<file path="config.mk">
export PLATFORM = ihp-sg13g2
export DESIGN_NAME = count_wrap_tracker
export DESIGN_NICKNAME = d
export VERILOG_FILES = /design/src/rtl/count_wrap_pkg.sv /design/src/rtl/sat_ctr.sv /design/src/rtl/count_wrap_tracker.sv
export SDC_FILE = /design/constraint.sdc
export NUM_CORES = 1
export LEC_CHECK = 0
export BUFFER_PORTS_ARGS = -buffer_cell sg13g2_buf_2
export CAP_MARGIN = 5
export CORE_AREA = 18 18 103 106
export CTS_BUF_LIST = sg13g2_buf_8 sg13g2_buf_16
export CTS_CLUSTER_DIAMETER = 120
export DETAILED_ROUTE_END_ITERATION = 6
export DIE_AREA = 0 0 121 124
export PLACE_DENSITY_LB_ADDON = 0.12
export SYNTH_ARGS = -nofsm -noshare
export SYNTH_HDL_FRONTEND = slang
export SYNTH_SLANG_ARGS = --single-unit
</file>
<file path="constraint.sdc">
create_clock -name clk -period 1.25 [get_ports clk]
set_clock_uncertainty 0.1 [all_clocks]
set_input_delay 0.125 -clock clk [delete_from_list [all_inputs] [get_ports clk]]
set_output_delay 0.125 -clock clk [all_outputs]
set_load 0.02 [all_outputs]
</file>
<file path="src/rtl/count_wrap_pkg.sv">
// Shared types and default widths for the count wrap tracker.
package count_wrap_pkg;

  localparam int unsigned CNT_W_DEF  = 4;
  localparam int unsigned WRAP_W_DEF = 8;

  // ERR is only ever entered when step checking is compiled in.
  typedef enum logic [1:0] {
    IDLE  = 2'd0,
    TRACK = 2'd1,
    ERR   = 2'd2
  } state_e;

endpackage

</file>
<file path="src/rtl/sat_ctr.sv">
// Saturating up-counter with synchronous clear and async active-low reset.
module sat_ctr #(
  parameter int unsigned W = 8
) (
  input  logic         clk,
  input  logic         rst,
  input  logic         clr,
  input  logic         inc,
  output logic [W-1:0] cnt
);

  logic [W-1:0] cnt_q;

  // Clear wins; an increment at all-ones leaves the value pinned.
  always_ff @(posedge clk or negedge rst) begin
    if (!rst) begin
      cnt_q <= '0;
    end else if (clr) begin
      cnt_q <= '0;
    end else if (inc && (cnt_q != '1)) begin
      cnt_q <= cnt_q + W'(1);
    end
  end

  assign cnt = cnt_q;

endmodule

</file>
<file path="src/rtl/count_wrap_tracker.sv">
// Watches an up/down counter stream and reports wrap-arounds with one-cycle
// pulses and saturating tallies.
// Optional macro COUNT_WRAP_TRACKER_STEP_CHECK_EN: an illegal step locks the
// block in ERR with step_err set until clr or rst.
module count_wrap_tracker
  import count_wrap_pkg::*;
#(
  parameter int unsigned CNT_W  = CNT_W_DEF,
  parameter int unsigned WRAP_W = WRAP_W_DEF
) (
  input  logic              clk,
  input  logic              rst,
  input  logic [CNT_W-1:0]  cnt_in,
  input  logic              m_in,
  input  logic              cnt_vld,
  input  logic              clr,
  output logic              wrap_up,
  output logic              wrap_dn,
  output logic [WRAP_W-1:0] up_wraps,
  output logic [WRAP_W-1:0] dn_wraps,
  output logic              step_err
);

  state_e           state_q, state_d;
  logic [CNT_W-1:0] prev_q, prev_d;
  logic             wrap_up_q, wrap_dn_q;
  logic             in_track;
  logic             up_evt, dn_evt;

  // A comparison happens only with a held sample, valid input and no clear.
  assign in_track = (state_q == TRACK) && cnt_vld && !clr;

  // A wrap pattern is always a legal +1/-1 step, so no extra legality term.
  assign up_evt = in_track && !m_in && (prev_q == '1) && (cnt_in == '0);
  assign dn_evt = in_track &&  m_in && (prev_q == '0) && (cnt_in == '1);

`ifdef COUNT_WRAP_TRACKER_STEP_CHECK_EN
  logic [CNT_W-1:0] prev_inc, prev_dec;
  logic             step_ok;
  logic             err_q, err_d;

  assign prev_inc = prev_q + CNT_W'(1);
  assign prev_dec = prev_q - CNT_W'(1);
  assign step_ok  = (cnt_in == prev_q) ||
                    (!m_in && (cnt_in == prev_inc)) ||
                    ( m_in && (cnt_in == prev_dec));
`endif

  // Next-state logic for the FSM, the held sample and the error flag.
  always_comb begin
    state_d = state_q;
    prev_d  = prev_q;
`ifdef COUNT_WRAP_TRACKER_STEP_CHECK_EN
    err_d   = err_q;
`endif
    if (clr) begin
      state_d = IDLE;
      prev_d  = '0;
`ifdef COUNT_WRAP_TRACKER_STEP_CHECK_EN
      err_d   = 1'b0;
`endif
    end else begin
      case (state_q)
        IDLE: begin
          if (cnt_vld) begin
            state_d = TRACK;
            prev_d  = cnt_in;
          end
        end
        TRACK: begin
          if (!cnt_vld) begin
            // Losing a valid sample breaks continuity: forget it.
            state_d = IDLE;
            prev_d  = '0;
          end else begin
`ifdef COUNT_WRAP_TRACKER_STEP_CHECK_EN
            if (!step_ok) begin
              state_d = ERR;
              err_d   = 1'b1;
            end else begin
              prev_d = cnt_in;
            end
`else
            prev_d = cnt_in;
`endif
          end
        end
`ifdef COUNT_WRAP_TRACKER_STEP_CHECK_EN
        ERR: begin
          state_d = ERR;
        end
`endif
        default: begin
          state_d = IDLE;
          prev_d  = '0;
        end
      endcase
    end
  end

  // State, held sample and registered wrap pulses.
  always_ff @(posedge clk or negedge rst) begin
    if (!rst) begin
      state_q   <= IDLE;
      prev_q    <= '0;
      wrap_up_q <= 1'b0;
      wrap_dn_q <= 1'b0;
    end else begin
      state_q   <= state_d;
      prev_q    <= prev_d;
      wrap_up_q <= up_evt;
      wrap_dn_q <= dn_evt;
    end
  end

`ifdef COUNT_WRAP_TRACKER_STEP_CHECK_EN
  // Sticky error flag; only clr or rst drop it.
  always_ff @(posedge clk or negedge rst) begin
    if (!rst) begin
      err_q <= 1'b0;
    end else begin
      err_q <= err_d;
    end
  end

  assign step_err = err_q;
`else
  assign step_err = 1'b0;
`endif

  sat_ctr #(
    .W (WRAP_W)
  ) u_up_ctr (
    .clk (clk),
    .rst (rst),
    .clr (clr),
    .inc (up_evt),
    .cnt (up_wraps)
  );

  sat_ctr #(
    .W (WRAP_W)
  ) u_dn_ctr (
    .clk (clk),
    .rst (rst),
    .clr (clr),
    .inc (dn_evt),
    .cnt (dn_wraps)
  );

  assign wrap_up = wrap_up_q;
  assign wrap_dn = wrap_dn_q;

endmodule
</file>
==> impl_metrics.json, run 1 <==
{
  "area_growth_pct": 21.1,
  "worstSetupEndpointType": "flop",
  "io_buffers": 26,
  "ys_ff_latch": 23,
  "wire_per_inst_um": 24.0,
  "rows": 23,
  "synth_cell_type_count": 27,
  "clock_latency_ns": 0.14,
  "period_share_pct": 93.5,
  "hold_start": "cnt_in[3]",
  "coreArea_um2": 7340,
  "grt_max_degree": 9,
  "drt_iter0_drc": 33,
  "critPathRequiredTime_ns": 1.17,
  "nets": 178,
  "yosys.area.top_type": "dfrbpq_1",
  "start_util_pct": 28.6,
  "crit-reg2reg-launch": "u_up_ctr.cnt[3]$_DFFE_PN0P_",
  "synth_comb_area_leader": "simple AND/OR/NAND/NOR gates",
  "syn_nets": 133,
  "ant_nets": 0,
  "die_y_um": 124,
  "register_area_um2": 1130,
  "path_clk_slew_ns": 0.03,
  "holdPathEnd": "prev_q[3]$_DFFE_PN0P_",
  "remaining_drc_errors": 0,
  "hold_class": "in2reg",
  "critical_path.max_stage_delay_ns": 0.23,
  "whs_path_depth": 3,
  "fmax_mhz": 855,
  "setup_tns_ns": 0,
  "arrival_ns": 1.09,
  "cp-start-kind": "flop",
  "grt_pass1_vias": 1029,
  "antennaDiodeCount": 0,
  "run_status": "finished clean",
  "reg2reg_depth": 6,
  "track_usage_pct": 3.92,
  "antenna_found_initial": 0,
  "viasPerCell": 5.73,
  "cts_tree": "done",
  "synthCells": 124,
  "n_fill_cell": 490,
  "path_buf_inv": 1,
  "fin_crit_ns": 1.17,
  "ys_top_cells_by_area": "dfrbpq_1, o21ai_1, nor2_1",
  "synth_simple_gate_area_share_pct": 29.7,
  "yosys_warnings": 1,
  "worst_slew_pin_slew_ns": 0.234,
  "ir_drop_mv": 6.52,
  "finalHoldViolCount": 0,
  "timing.rr.end": "u_up_ctr.cnt[0]$_DFFE_PN0P_",
  "syn_avg_cell_area_um2": 16.9,
  "fanout_violations": 0,
  "synth_seq_area_share_pct": 53.7,
  "io_pins": 28,
  "postCtsSetupBuffers": 0,
  "drive_gt1_share_pct": 20.2,
  "vias": 962,
  "die_w_um": 121,
  "cts_buffers": 5,
  "synth_mux_area_share_pct": 0.864,
  "crit_family": "simple AND/OR/NAND/NOR gates",
  "synth_area_um2": 2100,
  "final_max_slew_viol_count": 0,
  "preCtsSetupSlack_ns": 0.0474,
  "cap_violations": 0,
  "cts.hold.buffers_added": 0,
  "wl_um": 4030,
  "cellLeakagePower_nw": 309,
  "yosysTopAreaCellShare_pct": 53.7,
  "synth_compound_area_share_pct": 10.9,
  "gp_congestion": 0.487,
  "final-setup-viol-count": 0,
  "cts.sinks": 23,
  "clockBufferDepth": 2,
  "synth_xor_area_share_pct": 1.38,
  "die_area_um2": 15000,
  "place_hpwl_um": 3200,
  "crit_fanout": 7,
  "multi_input_area_um2": 902,
  "cts_root_buffer": "buf_8",
  "critical_path.cell_chain": "and4_2, and2_1, or3_1, buf_2, nand3b_1, o21ai_1",
  "worstSetupPathType": "reg2reg",
  "overflow": 0,
  "cp_slowest_cell": "and4_2",
  "total_power_mw": 1.54,
  "power.density_nw_per_um2": 605,
  "rsz0062_at_grt": "false",
  "maxSlewHeadroom_pct": 90.7,
  "cts_resized": 0,
  "taps": 0,
  "grt_first_pass_wirelength_um": 6360,
  "r2r_setup_slack_ns": 0.08,
  "cts.htree.levels": 2,
  "setup_slack_ns": 0.0809,
  "dr.pass1.iters": 4
}
power by group:
| part | total (mW) | switching [mW] | internal [mW] |
|---|---|---|---|
| Sequential | 1.01 | 0.00334 | 1.00 |
| Clock | 0.482 | 0.185 | 0.297 |
| Combinational | 0.0479 | 0.0291 | 0.0188 |
flip-flops by register name, summed over array words and instances, names as in the netlist:
signal        flops
prev_q            4
state_q           1
u_dn_ctr.cnt      8
u_up_ctr.cnt      8
wrap_dn           1
wrap_up           1
routing by layer:
| layer | global-route usage [%] | wire (um) | vias up |
|---|---|---|---|
| Metal3 | 6.59 | 1890 | 7 |
| Metal2 | 9.34 | 2080 | 413 |
| Metal4 | 0 | 50 | 0 |
| Metal5 | 0 | 0 | - |
| Metal1 | - | - | 542 |
kinds of logic after synthesis:
kind of cell,count (synthesis)
buf+inv,9
xor+xnor,2
simple gates,64
compound gates,24
mux,1
flops,23
other cells,1
cell usage after synthesis, drive strengths merged:
library cell and instances:
buf 4, nand2b 1, nand2 8, dfrbpq 23
xnor2 2, nor4 1, tielo 1, nand4 1
nor3 4, nor2 12, inv 5, o21ai 10
and3 4, nor2b 8, or4 2, nand3b 4
or3 4, a21o 1, mux2 1, or2 1
a21oi 9, nand3 5, and4 4, and2 5
a22oi 4
layout by cell type, fill, tap and decap left out, types with 8 or more instances in the layout:
cell type | Yosys | final
buf_2 | 0 | 27
nor2b_1 | 8 | 8
nor2_1 | 12 | 12
nand2_1 | 8 | 8
buf_1 | 3 | 15
dfrbpq_1 | 23 | 23
o21ai_1 | 10 | 10
a21oi_1 | 9 | 9
cell type report:
cell class,instances,area share (%)
multi-input combinational,91,35.5
timing repair buffer,42,13.9
sequential,23,44.3
inverter,5,1.14
clock inverter,1,0.214
clock buffer,5,4.64
tie,1,0.286
how the worst max path moves through the flow:
| stage | cells past startpoint | slack [ns] | endpoint | start |
|---|---|---|---|---|
| CTS | 6 | 0.03 | u_up_ctr.cnt[0]$_DFFE_PN0P_ | u_up_ctr.cnt[3]$_DFFE_PN0P_ |
| global route | 5 | 0.005 | u_up_ctr.cnt[3]$_DFFE_PN0P_ | state_q[0]$_DFFE_PN0P_ |
| finish | 6 | 0.08 | u_up_ctr.cnt[0]$_DFFE_PN0P_ | u_up_ctr.cnt[3]$_DFFE_PN0P_ |
| floorplan | 5 | 0.12 | u_dn_ctr.cnt[5]$_DFFE_PN0P_ | u_dn_ctr.cnt[0]$_DFFE_PN0P_ |
| detailed placement | 6 | 0.05 | u_up_ctr.cnt[0]$_DFFE_PN0P_ | u_up_ctr.cnt[3]$_DFFE_PN0P_ |
| global placement | 6 | 0.05 | u_up_ctr.cnt[2]$_DFFE_PN0P_ | u_up_ctr.cnt[3]$_DFFE_PN0P_ |
tightest hold or removal path: stages:
cell and delay, ns:
buf_2 0.07, a22oi_1 0.08, nor2_1 0.04
metrics by stage:
step,cell area (um^2),hold slack (ns),instances,utilization [%]
after global placement,2410,0.204,162,32.9
after detailed placement,2410,0.199,162,32.9
after floorplan,2100,0.115,124,-
after CTS,2540,0.0991,168,34.6
after global routing,2540,0.103,168,34.6
final,2540,0.105,168,34.6
Note: power is estimated with default switching activity, not from simulation.
==> run 2: changes to the inputs <==
--- a/config.mk
+++ b/config.mk
@@ -5,13 +5,15 @@
 export SDC_FILE = /design/constraint.sdc
 export NUM_CORES = 1
 export LEC_CHECK = 0
+export ABC_AREA = 1
+export ABC_CLOCK_PERIOD_IN_PS = 1250
 export BUFFER_PORTS_ARGS = -buffer_cell sg13g2_buf_2
 export CAP_MARGIN = 5
-export CORE_AREA = 18 18 103 106
+export CORE_AREA = 18 18 106 109
 export CTS_BUF_LIST = sg13g2_buf_8 sg13g2_buf_16
 export CTS_CLUSTER_DIAMETER = 120
 export DETAILED_ROUTE_END_ITERATION = 6
-export DIE_AREA = 0 0 121 124
+export DIE_AREA = 0 0 124 127
 export PLACE_DENSITY_LB_ADDON = 0.12
 export SYNTH_ARGS = -nofsm -noshare
 export SYNTH_HDL_FRONTEND = slang
==> run 2 against run 1 <==
Against the previous run: total power grew 1.1%; wire length grew 11%; sequential share of layout area is 3.1 points lower; core utilization rose by 1.5 points; fmax up 3.3%; first-iteration DRC count is 36% higher; highest routed layer unchanged; cell count up 20%; synthesized cell count is 28% higher; area after synthesis is 6.9% higher; largest power group unchanged; non-clock buffer count is 1 lower.
==> impl_metrics.json, run 2 <==
{
  "metal2_usage_pct": 10.4,
  "worst_slew_pin_slew_ns": 0.259,
  "drt_iter0_drc": 45,
  "coreArea_um2": 7600,
  "place_area_um2": 2570,
  "netSwitchingFraction_pct": 15.0,
  "gr-usage-metal3_pct": 6.98,
  "crit_start": "u_dn_ctr.cnt[2]$_DFFE_PN0P_",
  "worstSetupPathType": "reg2reg",
  "synth_area_um2": 2240,
  "cts_buffers": 5,
  "io_pins": 28,
  "synth_top_cells_by_count": "nand2_1, nand3_1, dfrbpq_1",
  "finalHoldViolCount": 0,
  "final_max_slew_viol_count": 0,
  "ys_ff_latch": 23,
  "synth_cell_type_count": 20,
  "clkPwrFrac_pct": 31.4,
  "fin_crit_ns": 1.13,
  "crit_fanout": 6,
  "setup_slack_ns": 0.118,
  "syn_avg_cell_area_um2": 14.1,
  "preCtsSetupSlack_ns": 0.0177,
  "p_sw_uw": 233,
  "cts.sinks": 23,
  "cap_violations": 0,
  "globalRoute.busiestLayer": "Metal2",
  "dr.pass1.iters": 4,
  "grtUsagemetal4_pct": 0,
  "io_buffers": 26,
  "ant_nets": 0,
  "remaining_drc_errors": 0,
  "fmax_mhz": 884,
  "antennaDiodeCount": 0,
  "run_status": "finished clean",
  "synthCells": 159,
  "internal_power_mw": 1.32,
  "ir_drop_mv": 4.36,
  "synth_seq_area_share_pct": 50.2,
  "viasPerCell": 5.82,
  "track_usage_pct": 4.23,
  "crit-reg2reg-launch": "u_dn_ctr.cnt[2]$_DFFE_PN0P_",
  "synthFlopType": "dfrbpq_1",
  "cts.htree.levels": 2,
  "critPathRequiredTime_ns": 1.17,
  "worstSetupEndpointType": "flop",
  "final_common_cell": "nand2_1",
  "clockBufferDepth": 2,
  "ys_top_cells_by_area": "dfrbpq_1, nand2_1, nand3_1",
  "design_area_um2": 2740,
  "wl_um": 4480,
  "rows": 23,
  "cts_tree": "done",
  "final-setup-viol-count": 0,
  "power_frac_seq_pct": 64.8,
  "yosys.area.top_type": "dfrbpq_1",
  "nets": 212,
  "r2r_setup_slack_ns": 0.12,
  "grt_pass1_vias": 1246,
  "start_util_pct": 29.6,
  "power.density_nw_per_um2": 568,
  "arrival_ns": 1.05,
  "most-common-layout-cells": "nand2_1, buf_2, nand3_1",
  "pwr-share-comb_pct": 3.8,
  "clock_latency_ns": 0.14,
  "path_buf_inv": 1,
  "rsz0062_at_grt": "false",
  "crit_family": "simple AND/OR/NAND/NOR gates",
  "path_clk_slew_ns": 0.03,
  "n_fill_cell": 517,
  "area_growth_pct": 22.1,
  "cp_slowest_cell": "dfrbpq_1",
  "yosysTopAreaCellShare_pct": 50.2,
  "syn_nets": 168,
  "place_hpwl_um": 3510,
  "cp-start-kind": "flop",
  "hold_class": "in2reg",
  "critical_path.cell_chain": "nand3_1, nor3_2, nand4_1, buf_1, nand3_1, nand2_1",
  "grt_max_degree": 9,
  "fanout_violations": 0,
  "drive_gt1_share_pct": 22.8,
  "grt_first_pass_wirelength_um": 7420,
  "die_w_um": 124,
  "die_y_um": 127,
  "cts_root_buffer": "buf_8",
  "wire_per_inst_um": 22.2,
  "gp_congestion": 0.496,
  "crit_path_frequent_cell": "nand3_1",
  "period_share_pct": 90.5,
  "taps": 0,
  "cts.hold.buffers_added": 0,
  "die_area_um2": 15700,
  "final_util_pct": 36.1,
  "yosys_warnings": 1,
  "overflow": 0,
  "maxSlewHeadroom_pct": 89.7,
  "cellLeakagePower_nw": 313,
  "critical_path.max_stage_delay_ns": 0.21,
  "synth_most_common_cell": "nand2_1",
  "antenna_found_initial": 0,
  "setup_tns_ns": 0,
  "hold_start": "cnt_in[1]",
  "vias": 1175
}
==> run 2: tightest hold or removal path, cell delays in order <==
cell and delay [ns]:
buf_2 0.07, nand2_1 0.04, o21ai_1 0.04
==> run 2: power by group through the flow <==
stage          Clock, mW  Combinational [mW]  Sequential [mW]
6_report           0.488              0.0595             1.01
5_1_grt            0.523              0.0669             1.01
4_1_cts            0.497              0.0588             1.01
3_5_place_dp           0              0.0582             1.02
3_3_place_gp           0              0.0576             1.02
2_1_floorplan          0              0.0249             1.02
==> run 2: cell families (layout without fill, tap and decap cells) <==
kind of cell	after synthesis	after routing	share of synthesized area (%)
and+or+nand+nor	100	100	38.6
other	1	1	0.323
AOI/OAI and AO/OA	9	9	3.64
buffers and inverters	25	68	6.63
xor gates and xnor gates	1	1	0.647
DFF	23	23	50.2
==> run 2: through the flow <==
step / instances / power (mW) / hold slack, ns
after floorplan: 159 / 1.04 / 0.122
after detailed placement: 195 / 1.07 / 0.209
final: 202 / 1.56 / 0.0687
after global routing: 202 / 1.60 / 0.0594
after global placement: 195 / 1.07 / 0.207
after CTS: 201 / 1.56 / 0.0593
==> run 2: area by class of cell <==
type	instances	area [um^2]	area share [%]
clock buffers	5	118	4.30
inverters	21	116	4.24
tie cells	1	7.26	0.265
flip-flops and latches	23	1130	41.3
repair buffers	41	379	13.8
multi-input cells	110	983	35.9
clock inverters	1	5.44	0.199
==> run 2: final timing paths <==
path | cells after the start | endpoint
worst max-delay path | 6 | u_dn_ctr.cnt[4]$_DFFE_PN0P_
min in group asynchronous | 1 | state_q[0]$_DFFE_PN0P_
worst min register to register | 2 | u_dn_ctr.cnt[6]$_DFFE_PN0P_
worst max register to register | 6 | u_dn_ctr.cnt[4]$_DFFE_PN0P_
max in group asynchronous | 2 | wrap_dn$_DFF_PN0_
worst min-delay path | 3 | prev_q[1]$_DFFE_PN0P_
==> run 2: repair_timing <==
action	CTS	global route
resized for setup	0	5
setup buffers	0	1
setup endpoints to repair	0	13
==> run 2: layer usage <==
layer / wire length [um] / share of wire, %
Metal2: 2390 / 53
Metal5: 0 / 0
Metal4: 47 / 1.0
Metal3: 2050 / 46
